### config.mk
export PLATFORM = ihp-sg13g2
export DESIGN_NAME = reg_ctrl
export DESIGN_NICKNAME = d
export VERILOG_FILES = /design/src/rtl/reg_ctrl.sv
export SDC_FILE = /design/constraint.sdc
export NUM_CORES = 1
export LEC_CHECK = 0
export CORE_MARGIN = 24
export CORE_UTILIZATION = 29
export DETAILED_ROUTE_END_ITERATION = 10
export DONT_BUFFER_PORTS = 1
export PLACE_DENSITY = 0.49
export SLEW_MARGIN = 20
export SYNTH_ARGS = -nofsm -noshare
export SYNTH_HDL_FRONTEND = slang
export SYNTH_SLANG_ARGS = --single-unit
### constraint.sdc
create_clock -name clk -period 3.1 [get_ports clk]
set_input_delay 0.775 -clock clk [delete_from_list [all_inputs] [get_ports clk]]
set_output_delay 0.775 -clock clk [all_outputs]
set_load 0.02 [all_outputs]
### src/rtl/reg_ctrl.sv
// Command sequencer for a downstream 4-bit register: 2-entry command FIFO plus IDLE/EXEC FSM with registered one-hot controls.
// Define REG_CTRL_ROTATE_EN to execute ROT as a rotate-right; otherwise ROT behaves as a NOP.
module reg_ctrl (
  input  logic       clk,
  input  logic       rst_n,
  input  logic       cmd_valid,
  output logic       cmd_ready,
  input  logic [2:0] cmd_op,
  input  logic [3:0] cmd_cnt,
  input  logic [3:0] cmd_data,
  input  logic       cmd_sin,
  input  logic [3:0] reg_q,
  output logic       cl,
  output logic       ld,
  output logic       inc,
  output logic       dec,
  output logic       sr,
  output logic       sl,
  output logic [3:0] in,
  output logic       ir,
  output logic       il,
  output logic       busy,
  output logic       done
);

  localparam logic [2:0] OP_NOP = 3'b000;
  localparam logic [2:0] OP_CLR = 3'b001;
  localparam logic [2:0] OP_LD  = 3'b010;
  localparam logic [2:0] OP_INC = 3'b011;
  localparam logic [2:0] OP_DEC = 3'b100;
  localparam logic [2:0] OP_SR  = 3'b101;
  localparam logic [2:0] OP_SL  = 3'b110;
  localparam logic [2:0] OP_ROT = 3'b111;

  typedef enum logic {IDLE, EXEC} state_t;

  typedef struct packed {
    logic [2:0] op;
    logic [3:0] cnt;
    logic [3:0] data;
    logic       sin;
  } cmd_t;

  state_t     state_q, state_d;
  cmd_t       fifo_q [2];
  cmd_t       fifo_d [2];
  logic       rd_ptr_q, rd_ptr_d;
  logic       wr_ptr_q, wr_ptr_d;
  logic [1:0] count_q, count_d;
  logic [3:0] rep_q, rep_d;
  logic       cl_q, cl_d, ld_q, ld_d, inc_q, inc_d, dec_q, dec_d;
  logic       sr_q, sr_d, sl_q, sl_d, rot_q, rot_d, sin_q, sin_d;
  logic [3:0] in_q, in_d;
  logic       done_q, done_d;

  logic       push;
  logic       pop;
  logic       last_cycle;
  cmd_t       head;

  assign cmd_ready  = (count_q < 2'd2);
  assign push       = cmd_valid && cmd_ready;
  assign head       = fifo_q[rd_ptr_q];
  assign last_cycle = (state_q == EXEC) && (rep_q == 4'd0);
  // A new command is taken either from IDLE or on the final cycle of the current one (zero bubble).
  assign pop        = (count_q != 2'd0) && ((state_q == IDLE) || last_cycle);

  always_comb begin
    state_d  = state_q;
    fifo_d   = fifo_q;
    rd_ptr_d = rd_ptr_q;
    wr_ptr_d = wr_ptr_q;
    count_d  = count_q;
    rep_d    = rep_q;
    cl_d     = cl_q;
    ld_d     = ld_q;
    inc_d    = inc_q;
    dec_d    = dec_q;
    sr_d     = sr_q;
    sl_d     = sl_q;
    rot_d    = rot_q;
    sin_d    = sin_q;
    in_d     = in_q;
    done_d   = 1'b0;

    if (push) begin
      fifo_d[wr_ptr_q] = {cmd_op, cmd_cnt, cmd_data, cmd_sin};
      wr_ptr_d         = ~wr_ptr_q;
    end
    if (pop) begin
      rd_ptr_d = ~rd_ptr_q;
    end
    case ({push, pop})
      2'b10:   count_d = count_q + 2'd1;
      2'b01:   count_d = count_q - 2'd1;
      default: count_d = count_q;
    endcase

    if (state_q == EXEC) begin
      if (rep_q != 4'd0) begin
        rep_d = rep_q - 4'd1;
      end else begin
        done_d  = 1'b1;
        state_d = IDLE;
        cl_d    = 1'b0;
        ld_d    = 1'b0;
        inc_d   = 1'b0;
        dec_d   = 1'b0;
        sr_d    = 1'b0;
        sl_d    = 1'b0;
        rot_d   = 1'b0;
        in_d    = 4'h0;
      end
    end

    // Fields are captured here so later pushes cannot disturb the executing command.
    if (pop) begin
      state_d = EXEC;
      cl_d    = 1'b0;
      ld_d    = 1'b0;
      inc_d   = 1'b0;
      dec_d   = 1'b0;
      sr_d    = 1'b0;
      sl_d    = 1'b0;
      rot_d   = 1'b0;
      in_d    = 4'h0;
      rep_d   = 4'd0;
      sin_d   = head.sin;
      case (head.op)
        OP_NOP: ;
        OP_CLR: cl_d = 1'b1;
        OP_LD: begin
          ld_d = 1'b1;
          in_d = head.data;
        end
        OP_INC: begin
          inc_d = 1'b1;
          rep_d = head.cnt;
        end
        OP_DEC: begin
          dec_d = 1'b1;
          rep_d = head.cnt;
        end
        OP_SR: begin
          sr_d  = 1'b1;
          rep_d = head.cnt;
        end
        OP_SL: begin
          sl_d  = 1'b1;
          rep_d = head.cnt;
        end
        OP_ROT: begin
`ifdef REG_CTRL_ROTATE_EN
          sr_d  = 1'b1;
          rot_d = 1'b1;
          rep_d = head.cnt;
`endif
        end
      endcase
    end
  end

  always_ff @(posedge clk) begin
    if (!rst_n) begin
      state_q  <= IDLE;
      for (int i = 0; i < 2; i++) begin
        fifo_q[i] <= '0;
      end
      rd_ptr_q <= 1'b0;
      wr_ptr_q <= 1'b0;
      count_q  <= 2'd0;
      rep_q    <= 4'd0;
      cl_q     <= 1'b0;
      ld_q     <= 1'b0;
      inc_q    <= 1'b0;
      dec_q    <= 1'b0;
      sr_q     <= 1'b0;
      sl_q     <= 1'b0;
      rot_q    <= 1'b0;
      sin_q    <= 1'b0;
      in_q     <= 4'h0;
      done_q   <= 1'b0;
    end else begin
      state_q  <= state_d;
      fifo_q   <= fifo_d;
      rd_ptr_q <= rd_ptr_d;
      wr_ptr_q <= wr_ptr_d;
      count_q  <= count_d;
      rep_q    <= rep_d;
      cl_q     <= cl_d;
      ld_q     <= ld_d;
      inc_q    <= inc_d;
      dec_q    <= dec_d;
      sr_q     <= sr_d;
      sl_q     <= sl_d;
      rot_q    <= rot_d;
      sin_q    <= sin_d;
      in_q     <= in_d;
      done_q   <= done_d;
    end
  end

  assign cl   = cl_q;
  assign ld   = ld_q;
  assign inc  = inc_q;
  assign dec  = dec_q;
  assign sr   = sr_q;
  assign sl   = sl_q;
  assign in   = in_q;
  // Rotate feeds the register's own LSB back in, so ir must follow reg_q combinationally.
  assign ir   = rot_q ? reg_q[0] : (sr_q & sin_q);
  assign il   = sl_q & sin_q;
  assign busy = (state_q == EXEC) || (count_q != 2'd0);
  assign done = done_q;

endmodule

# Word-level counts from Yosys, hierarchy flattened

Index checks and enable logic that the tools add are counted.
W data, S select, Z words.

Register bits after elaboration: 45

Add/subtract/negate cells: 3
Magnitude comparators: 4
Equality and inequality tests: 9
Muxes and demuxes: 33
Bitwise gates (word level): 7
Reduce and logical (&&, ||, !) cells: 16

Operators with widths:

| kind                  | count |
|---|---|
| $mux W12              | 4 |
| $mux W4               | 8 |
| $bwmux W24            | 1 |
| $mux W1               | 18 |
| $demux W12 S1         | 1 |
| $eq A3 B3 Y1 const B  | 3 |
| $reduce_bool A2 Y1    | 4 |
| $eq A3 B2 Y1 const B  | 2 |
| $reduce_and A2 Y1     | 3 |
| $ge A2 B2 Y1 const B  | 2 |
| $logic_and A1 B1 Y1   | 4 |
| $logic_not A4 Y1      | 1 |
| $not A1 Y2            | 2 |
| $pmux W2 S2           | 1 |
| $reduce_bool A4 Y1    | 1 |
| $reduce_or A4 Y1      | 1 |
| $sub A4 B1 Y4 const B | 1 |
| $eq A3 B1 Y1 const B  | 1 |
| $not A1 Y1            | 3 |
| $add A2 B1 Y2 const B | 1 |
| $and A1 B1 Y1         | 2 |
| $eq A2 B1 Y1 const B  | 1 |
| $eq A2 B2 Y1 const B  | 1 |
| $logic_or A1 B1 Y1    | 2 |
| other kinds (4)       | 4 |

# Longest topological paths before layout

Gate-level depths: netlist of the first run.

Depth after elaboration: 8
Depth in mapped cells: 6

# Worst setup path after synthesis of the first run

Ideal clock, no wire load.

Path type: input port to flip-flop
Start: in cmd_valid
End: reg fifo_q[11] (netlist name)
Setup time: 117 ps
Arrival time: 1,354 ps
Slack: 1,629 ps
Stages: 4
Buffers on the path: 1
Cell sequence: nand3_1 -> buf_1 -> mux2_1 -> and2_1

Word-level cells in the longest chain between the ends: 1

Ends and longest elaborated chain:

| item                 | RTL line | RTL |
|---|---|---|
| from (decl)          | 6        | `input logic cmd_valid,` |
| $logic_and A1 B1 Y1  | 62       | `assign push = cmd_valid && cmd_ready;` |
| to (signal assigned) | 185      | `fifo_q <= fifo_d;` |
| to (decl)            | 45       | `cmd_t fifo_q [2];` |

No other way between the ends.
A chain may end at the register's enable or synchronous reset.

# Worst setup path in the final report of the first run

Start: reg count_q[1]
End: out busy

Word-level cells in the longest chain between the ends: 2

Ends and longest elaborated chain:

| item                   | RTL line | RTL |
|---|---|---|
| from (decl)            | 49       | `logic [1:0] count_q, count_d;` |
| from (signal assigned) | 188      | `count_q <= count_d;` |
| $reduce_bool A2 Y1     | 213      | `assign busy = (state_q == EXEC) \|\| (count_q != 2'd0);` |
| $logic_or A1 B1 Y1     | 213      |  |
| to (decl)              | 22       | `output logic busy,` |

No other way between the ends.

==> metrics.cfg, run 1 <==
[cells_and_area]
seqCellArea_sq_um=2200
finish.utilization=0.331
multi_input_area_sq_um=1830
layout-drive-gt1-share=0.0333
areaGrowthSynthToFinish_pct=10.6
fillers=953
n_antenna_cell=0
final_nets=318

[floorplanning]
die_h_um=168
ioPinCount=34
die_w_um=168
start_util=0.299
taps=0
core.rowCount=31
die-area_sq_um=28400
core_area_sq_um=14100

[worst_hold_path]
hold_path.class=register to register
whs_path_depth=2

[drt]
finalWirelength_um=7810
avgRoutedWirePerCell_um=26.0
ant_nets=0
firstDrtPassIters=4
first_iter_violations=68
vias_per_cell=5.79
via_count=1737
drcViolationCount=0
wl_metal2_um=4110
metal3_length_um=3650
wl_metal4_um=57

[power_and_ir_drop]
pwr-share-seq=0.722
netSwitchingPower_uw=188
p_clk_frac=0.209
p_leak_uw=0.594
peakVddDrop_v=0.00169
p_int_uw=954
comb_power_share=0.068
power.density_nw_per_um2=246
p_sw_frac=0.165

[outcome]
outcome=finished, final reports clean

[clock_tree]
ctsResizeCount=0
ctsHoldBuffers=0
cts_tree=built
htree_levels=3
cts_inserted_buffers=9
clk_path_buf_depth=2
clock_latency_ps=230
cts_root_buffer=buf_4
cts.sinks=45
cts_setup_buffers=0
cts.clk_slew.worst_paths_ps=40

[sta]
clock.fmax_mhz=624
finalSetupViolCount=0
worstMarginPinSlew_ps=326
finClkSkew_ps=5.75
slew_headroom=0.870
fin_crit_sh=0.517
setup_tns_ps=0
drv_fanout=0
fin_crit_ps=1600
finalHoldViolCount=0
rsz0062_at_grt=false
finalMaxSlewViolations=0

[setup_path]
crit_type=register to output pin
crit_required_ps=2320
crit_path_end_kind=output pin
cp.arrival_ps=830
cp_cell_sequence=nor3_1 > inv_1
startpoint=count_q[1]
path_max_fanout=6
cp.depth=2
path_buf_inv=1
r2r_end=in[0]
path_delay_family=flip-flops
r2r-start=rep_q[1]
cp-start-kind=register
reg2reg_depth=4
slowest_delay_ps=230
cpMaxStageDelayCell=dfrbpq_1
reg2reg_slack_ps=1690
endpoint=busy

[synthesis]
synth.most_common_cell=dfrbpq_1
ys_warn_count=1
syn_inst=246
yosysUniqueCellTypes=28
synth_top_cells_by_count=45 x dfrbpq_1, 31 x o21ai_1, 25 x and2_1, 22 x a21oi_1
ys_seq_area_frac=0.524
yosys.area.top_type=dfrbpq_1
synth_area_leaders=dfrbpq_1 52%, mux2_1 8.2%, o21ai_1 6.7%
synth-seq-cells=45
avgSynthCellArea_sq_um=17.1
ys.flop_type=dfrbpq_1
yosys.area.top_type_share=0.524
syn-cell-area_sq_um=4210

[global_route]
overflow=0
antenna_found_initial=0
grt_pass1_vias=1871
grt_max_degree=32
grt_usage=0.0393
grt_pass1_wl_um=12300

[placement]
gp_congestion=0.495
port_buffers=0
dpl.hpwl_um=5810

[flow_run]
drv_cap=0

layer usage:
layer,share of wire,global-route usage
Metal2,0.53,0.0972
Metal3,0.47,0.0636
Metal4,0.0073,0
Metal5,0,0
cell usage in the layout (no fill, tap or decap), types with 2 or more instances in the layout:
cell	n
a22oi_1	2
buf_1	12
or2_1	2
or3_1	2
nor2_1	7
mux2_1	19
nand2b_1	5
and4_1	2
dfrbpq_1	45
nand3b_1	5
a21o_1	5
nand3_1	9
xor2_1	3
tiehi	45
nor3_1	6
nand4_1	5
buf_4	9
inv_1	13
and2_1	25
a21oi_1	22
o21ai_1	31
nor2b_1	2
nand2_1	19
worst min-delay path by stage:
| stage | start | end | slack (ps) |
|---|---|---|---|
| final | fifo_q[19] | fifo_q[19] | 310 |
| after global routing | fifo_q[12] | fifo_q[12] | 330 |
| after CTS | fifo_q[19] | fifo_q[19] | 310 |
| after detailed placement | fifo_q[19] | fifo_q[19] | 300 |
| after global placement | fifo_q[19] | fifo_q[19] | 290 |
| after floorplan | fifo_q[19] | fifo_q[19] | 280 |
state kept, by name, summed over array words and instances, names as in the netlist:
register	flops
cl	1
count_q	2
dec	1
done	1
fifo_q	24
in	4
inc	1
ld	1
rd_ptr_q	1
rep_q	4
sin_q	1
sl	1
sr	1
state_q	1
wr_ptr_q	1
area by class of cell:
cell class                 instances  area share
clock buffer                       9      0.0281
clock inverter                     3     0.00351
inverter                          10      0.0117
multi-input combinational        176       0.394
sequential                        45       0.474
tie                               45      0.0702
timing repair buffer              12      0.0187
worst reg2reg max path, stage delays in order (launching register included):
cell and delay, ps:
dfrbpq_1 230, or4_1 320, a21oi_2 220, nand4_1 350, o21ai_1 150
power groups by stage:
| stage | logic [uW] | registers [uW] | clock network, uW |
|---|---|---|---|
| finish | 77.8 | 825 | 239 |
| global route | 88.2 | 827 | 275 |
| CTS | 78.4 | 825 | 253 |
| detailed placement | 77.7 | 836 | 0 |
| global placement | 77.8 | 836 | 0 |
| floorplan | 66.6 | 830 | 0 |
through the flow:
step                setup WS (ps)  hold slack [ps]  cells  power, uW  area (sq um)
floorplan                    1630              283    290        897          4530
global placement             1310              293    288        914          4500
detailed placement           1300              301    288        914          4500
CTS                          1460              314    300       1160          4650
global route                 1390              327    300       1190          4650
finish                       1500              313    300       1140          4650
cell families (layout without fill, tap and decap cells):
| group | count (synthesis) | in the layout | share of synthesized area |
|---|---|---|---|
| other | 1 | 45 | 0.00173 |
| muxes | 19 | 19 | 0.0820 |
| AOI/OAI and AO/OA | 62 | 62 | 0.141 |
| xor gates and xnor gates | 4 | 4 | 0.0138 |
| DFF | 45 | 45 | 0.524 |
| buffers and inverters | 24 | 34 | 0.0388 |
| and+or+nand+nor | 91 | 91 | 0.198 |
(Power assumes the default switching activity.)
==> run 2, diff against run 1 <==
clock period = 1.5 ns   (was 3.1 ns; I/O delays follow)
==> run 2 against run 1 <==
  * Wire length grew 2.3%
  * Flip-flop and latch count is the same
  * Cell count grew 2.7%
  * Total power grew 110%
  * Critical path depth is the same
  * Register-to-register slack lost 1400 ps
  * Critical path type unchanged
  * Largest power group unchanged
  * Highest routed layer unchanged
==> metrics.cfg, run 2 (synthesized netlist as in run 1, its figures left out) <==
[outcome]
outcome=finished, final reports clean  ; unchanged

[floorplanning]
ioPinCount=34  ; unchanged
start_util=0.299  ; unchanged
die_h_um=168  ; unchanged
taps=0  ; unchanged
core.rowCount=31  ; unchanged
die-area_sq_um=28400  ; unchanged
die_w_um=168  ; unchanged
core_area_sq_um=14100  ; unchanged

[cells_and_area]
largest_reg_flops=24  ; unchanged
fillers=955  ; was 953
final_nets=326  ; was 318
n_antenna_cell=0  ; unchanged
largest_register=fifo_q  ; unchanged
layout-drive-gt1-share=0.0390  ; was 0.0333
layout_common_cells=45 x dfrbpq_1, 45 x tiehi, 31 x o21ai_1  ; unchanged
final_cells=308  ; was 300
areaGrowthSynthToFinish_pct=12.3  ; was 10.6%

[placement]
port_buffers=0  ; unchanged
placed_cells=296  ; was 288
gp_congestion=0.492  ; was 0.495
dpl.hpwl_um=6100  ; was 5810 um

[clock_tree]
cts.sinks=45  ; unchanged
cts.clk_slew.worst_paths_ps=50  ; was 40 ps
clock_latency_ps=240  ; was 230 ps
cts_setup_buffers=0  ; unchanged
cts_root_buffer=buf_4  ; unchanged
ctsHoldBuffers=0  ; unchanged
clk_path_buf_depth=2  ; unchanged
cts_tree=built  ; unchanged
htree_levels=3  ; unchanged
cts_inserted_buffers=9  ; unchanged
ctsResizeCount=0  ; unchanged

[setup_path]
reg2reg_depth=5  ; was 4
reg2reg_slack_ps=310  ; was 1690 ps
r2r-start=rep_q[1]  ; unchanged
crit_path_end_kind=output pin  ; unchanged
r2r_end=sl  ; was in[0]
cp.arrival_ps=850  ; was 830 ps
path_max_fanout=6  ; unchanged
crit_required_ps=1120  ; was 2320 ps
startpoint=count_q[1]  ; unchanged
endpoint=busy  ; unchanged
cp-start-kind=register  ; unchanged
crit_type=register to output pin  ; unchanged

[sta]
fin_crit_ps=1220
worstMarginPinSlew_ps=318  ; was 326 ps
rsz0062_at_grt=false  ; unchanged
slew_headroom=0.873  ; was 0.870
drv_fanout=0  ; unchanged
finClkSkew_ps=5.58  ; was 5.75 ps
fin_crit_sh=0.815
clock.fmax_mhz=818
finalHoldViolCount=0  ; unchanged
finalMaxSlewViolations=0  ; unchanged
setup_tns_ps=0  ; unchanged
finalSetupViolCount=0  ; unchanged

[drt]
firstDrtPassIters=4  ; unchanged
avgRoutedWirePerCell_um=25.9  ; was 26.0 um
ant_nets=0  ; unchanged
finalWirelength_um=7990  ; was 7810 um
first_iter_violations=72  ; was 68
drcViolationCount=0  ; unchanged
vias_per_cell=5.85  ; was 5.79
via_count=1801  ; was 1737

[global_route]
grt_max_degree=32  ; unchanged
grt_pass1_vias=1958  ; was 1871
grt_usage=0.0401  ; was 0.0393
antenna_found_initial=0  ; unchanged
overflow=0  ; unchanged
grt_pass1_wl_um=12700  ; was 12300 um

[power_and_ir_drop]
p_leak_uw=0.591  ; was 0.594 uW
power.density_nw_per_um2=503  ; was 246 nW/um^2
peakVddDrop_v=0.00393  ; was 0.00169 V

[worst_hold_path]
hold_path.class=input pin to register  ; was register to register

[flow_run]
drv_cap=0  ; unchanged

run 2: changes by cell type in the layout (fill, tap and decap cells not counted):
cell   before  now
buf_1      12   18
buf_4       9   11
run 2: worst min-delay path by stage:
stage                     startpoint    endpoint  slack [ps]  depth (start not counted)
after CTS                      rst_n  count_q[1]         230                          1
after detailed placement  fifo_q[14]  fifo_q[14]         300                          2
after global routing           rst_n  count_q[1]         200                          1
after floorplan           fifo_q[19]  fifo_q[19]         280                          2
final                          rst_n  count_q[1]         220                          1
after global placement    fifo_q[19]  fifo_q[19]         300                          2
run 2: worst max-delay path: stages, from the launching register on:
cell,delay [ps]
dfrbpq_1,230
nor3_1,220
inv_1,160
run 2: stage by stage:
stage           util  hold WS (ps)  instance area, sq um  total power, uW  setup WS (ps)
5_1_grt        0.336           205                  4720             2470            194
3_5_place_dp   0.325           302                  4580             1900            262
4_1_cts        0.336           227                  4720             2390            246
3_3_place_gp   0.325           296                  4580             1890            256
2_1_floorplan      -           283                  4530             1850            365
6_report       0.336           220                  4720             2380            277
run 2: layer usage:
metal   vias up  wire (um)  GRT usage
Metal2      823       4290      0.101
Metal3        9       3670     0.0635
Metal1      969          -          -
Metal4        0         37          0
Metal5        -          0          0
run 2: where the power goes:
| group | switching, uW | total (uW) | internal [uW] |
|---|---|---|---|
| combinational | 99.2 | 172 | 72.8 |
| clock | 273 | 500 | 227 |
| sequential | 25.7 | 1700 | 1680 |
| total | 398 | 2380 | 1980 |
run 2: area by class of cell:
| cell class | instances | area (sq um) | area share |
|---|---|---|---|
| repair buffers | 20 | 160 | 0.0338 |
| clock inverters | 3 | 16.3 | 0.00346 |
| multi-input cells | 176 | 1830 | 0.388 |
| flip-flops and latches | 45 | 2200 | 0.467 |
| tie cells | 45 | 327 | 0.0692 |
| inverters | 10 | 54.4 | 0.0115 |
| clock buffers | 9 | 131 | 0.0277 |
==> run 3, diff against run 2 <==
PLACE_DENSITY = 0.51   (was 0.49)
clock period = 1.05 ns   (was 1.5 ns; I/O delays follow)
==> run 3 against run 2 <==
  * The run now ends with negative setup slack unresolved
  * Critical path type is now register to register
  * Sequential power grew 43%
  * Clock-buffer cell count grew 4
  * Critical endpoint is now count_q[0]
  * Die area is the same
  * Sequential share of layout area shrank 2.9 points
  * Worst setup slack lost 280 ps
  * Wire length grew 6.0%
  * Total power grew 47%
  * Combinational power grew 68%
  * Via count grew 5.1%
  * First-iteration DRC count grew 56%
==> metrics.cfg, run 3 (synthesized netlist as in run 1, its figures left out) <==
[drt]
finalWirelength_um=8470  ; was 7990 um
ant_nets=0  ; unchanged
vias_per_cell=5.42  ; was 5.85
via_count=1893  ; was 1801
first_iter_violations=112  ; was 72
drcViolationCount=0  ; unchanged
avgRoutedWirePerCell_um=24.3  ; was 25.9 um
firstDrtPassIters=4  ; unchanged

[placement]
placed_cell_area_sq_um=4740  ; was 4580 sq um
gp_congestion=0.488  ; was 0.492
port_buffers=0  ; unchanged
preCtsSetupSlack_ps=-59.2  ; was 262 ps
dpl.hpwl_um=6270  ; was 6100 um

[sta]
slew_headroom=0.926  ; was 0.873
finalHoldWorstSlack_ps=108  ; was 220 ps
fin_crit_ps=1060
setup_ws_ps=-6.92  ; was 277 ps
finClkSkew_ps=7.32  ; was 5.58 ps
rsz0062_at_grt=true  ; was false
clock.fmax_mhz=946
fin_crit_sh=1.01
finalSetupViolCount=1  ; was 0
drv_fanout=0  ; unchanged
setup_tns_ps=-6.92  ; was 0 ps
finalHoldViolCount=0  ; unchanged
finalMaxSlewViolations=0  ; unchanged
worstMarginPinSlew_ps=185  ; was 318 ps

[global_route]
overflow=0  ; unchanged
grt_pass1_vias=1957  ; was 1958
antenna_found_initial=0  ; unchanged
grt_usage=0.0410  ; was 0.0401
grt_pass1_wl_um=12600  ; was 12700 um
grt_max_degree=32  ; unchanged

[outcome]
outcome=finished, violations left  ; was finished, final reports clean
violations=negative setup slack

[setup_path]
cp-start-kind=register  ; unchanged
cpMaxStageDelayCell=or4_1  ; was dfrbpq_1
path_buf_inv=2  ; was 1
path_max_fanout=5  ; was 6
crit_path_end_kind=register  ; was output pin
path_delay_family=simple AND/OR/NAND/NOR gates  ; was flip-flops
crit_required_ps=1170  ; was 1120 ps
slowest_delay_ps=290  ; was 230 ps
reg2reg_slack_ps=-7  ; was 310 ps
cp_cell_sequence=or4_1 > buf_2 > buf_1 > and3_1 > mux2_1 > a21oi_1  ; was nor3_1 > inv_1
cp.arrival_ps=1180  ; was 850 ps
crit_type=register to register  ; was register to output pin

[floorplanning]
die_w_um=168  ; unchanged
core.rowCount=31  ; unchanged
die-area_sq_um=28400  ; unchanged
taps=0  ; unchanged
start_util=0.299  ; unchanged
die_h_um=168  ; unchanged
core_area_sq_um=14100  ; unchanged
ioPinCount=34  ; unchanged

[cells_and_area]
layout_commonest_cell=buf_1
layout_common_cells=50 x buf_1, 45 x tiehi, 38 x dfrbpq_1  ; was 45 x dfrbpq_1, 45 x tiehi, 31 x o21ai_1
design_area_sq_um=5060  ; was 4720 sq um
layout-drive-gt1-share=0.0888  ; was 0.0390
n_antenna_cell=0  ; unchanged
final_nets=363  ; was 326
largest_register=fifo_q  ; unchanged
areaGrowthSynthToFinish_pct=20.4  ; was 12.3%
largest_reg_flops=24  ; unchanged

[clock_tree]
cts_tree=built  ; unchanged
clock_latency_ps=240  ; about the same
clk_path_buf_depth=2  ; unchanged
cts.sinks=45  ; unchanged
cts_root_buffer=buf_4  ; unchanged
htree_levels=3  ; unchanged
cts.clk_slew.worst_paths_ps=50  ; about the same
cts_inserted_buffers=9  ; unchanged

[power_and_ir_drop]
peakVddDrop_v=0.0147  ; was 0.00393 V
p_leak_uw=0.574  ; was 0.591 uW
power.density_nw_per_um2=692  ; was 503 nW/um^2

[worst_hold_path]
hold_path.class=input pin to register  ; unchanged

[flow_run]
drv_cap=0  ; unchanged

run 3: final cells by class:
type	instances	area [sq um]
Clock inverter	3	16.3
Tie cell	45	327
Timing Repair Buffer	57	445
Sequential cell	45	2220
Clock buffer	13	160
Multi-Input combinational cell	176	1840
Fill cell	936	9000
Inverter	10	56.2
run 3: timing repair:
action | CTS | global route
setup endpoints to repair | 11 | 28
setup buffers | 1 | 13
hold endpoints to repair | 0 | 0
hold buffers | 0 | 0
gates cloned | 0 | 0
pin swaps | 1 | 9
gates resized for setup | 9 | 5
run 3: path summary, 6_finish.rpt:
kind,startpoint,endpoint,cells past startpoint
setup / recovery,rep_q[3],count_q[0],6
hold reg to reg,fifo_q[13],fifo_q[13],2
setup reg to reg,rep_q[3],count_q[0],6
hold / removal,rst_n,fifo_q[11],1
run 3: per-layer routing:
layer	wire length [um]	vias up	track usage
Metal1	-	1043	-
Metal5	0	-	0
Metal3	3820	16	0.0664
Metal4	100	0	0.000949
Metal2	4560	834	0.100
run 3: metrics by stage:
| stage | instances | util | power [uW] |
|---|---|---|---|
| 6_report | 349 | 0.360 | 3500 |
| 5_1_grt | 349 | 0.360 | 3640 |
| 4_1_cts | 336 | 0.352 | 3510 |
| 3_5_place_dp | 319 | 0.337 | 2720 |
| 3_3_place_gp | 319 | 0.337 | 2720 |
| 2_1_floorplan | 290 | - | 2650 |
run 3: report_power, final:
part,internal [uW],switching [uW]
logic,129,160
registers,2400,30.1
clock network,367,418
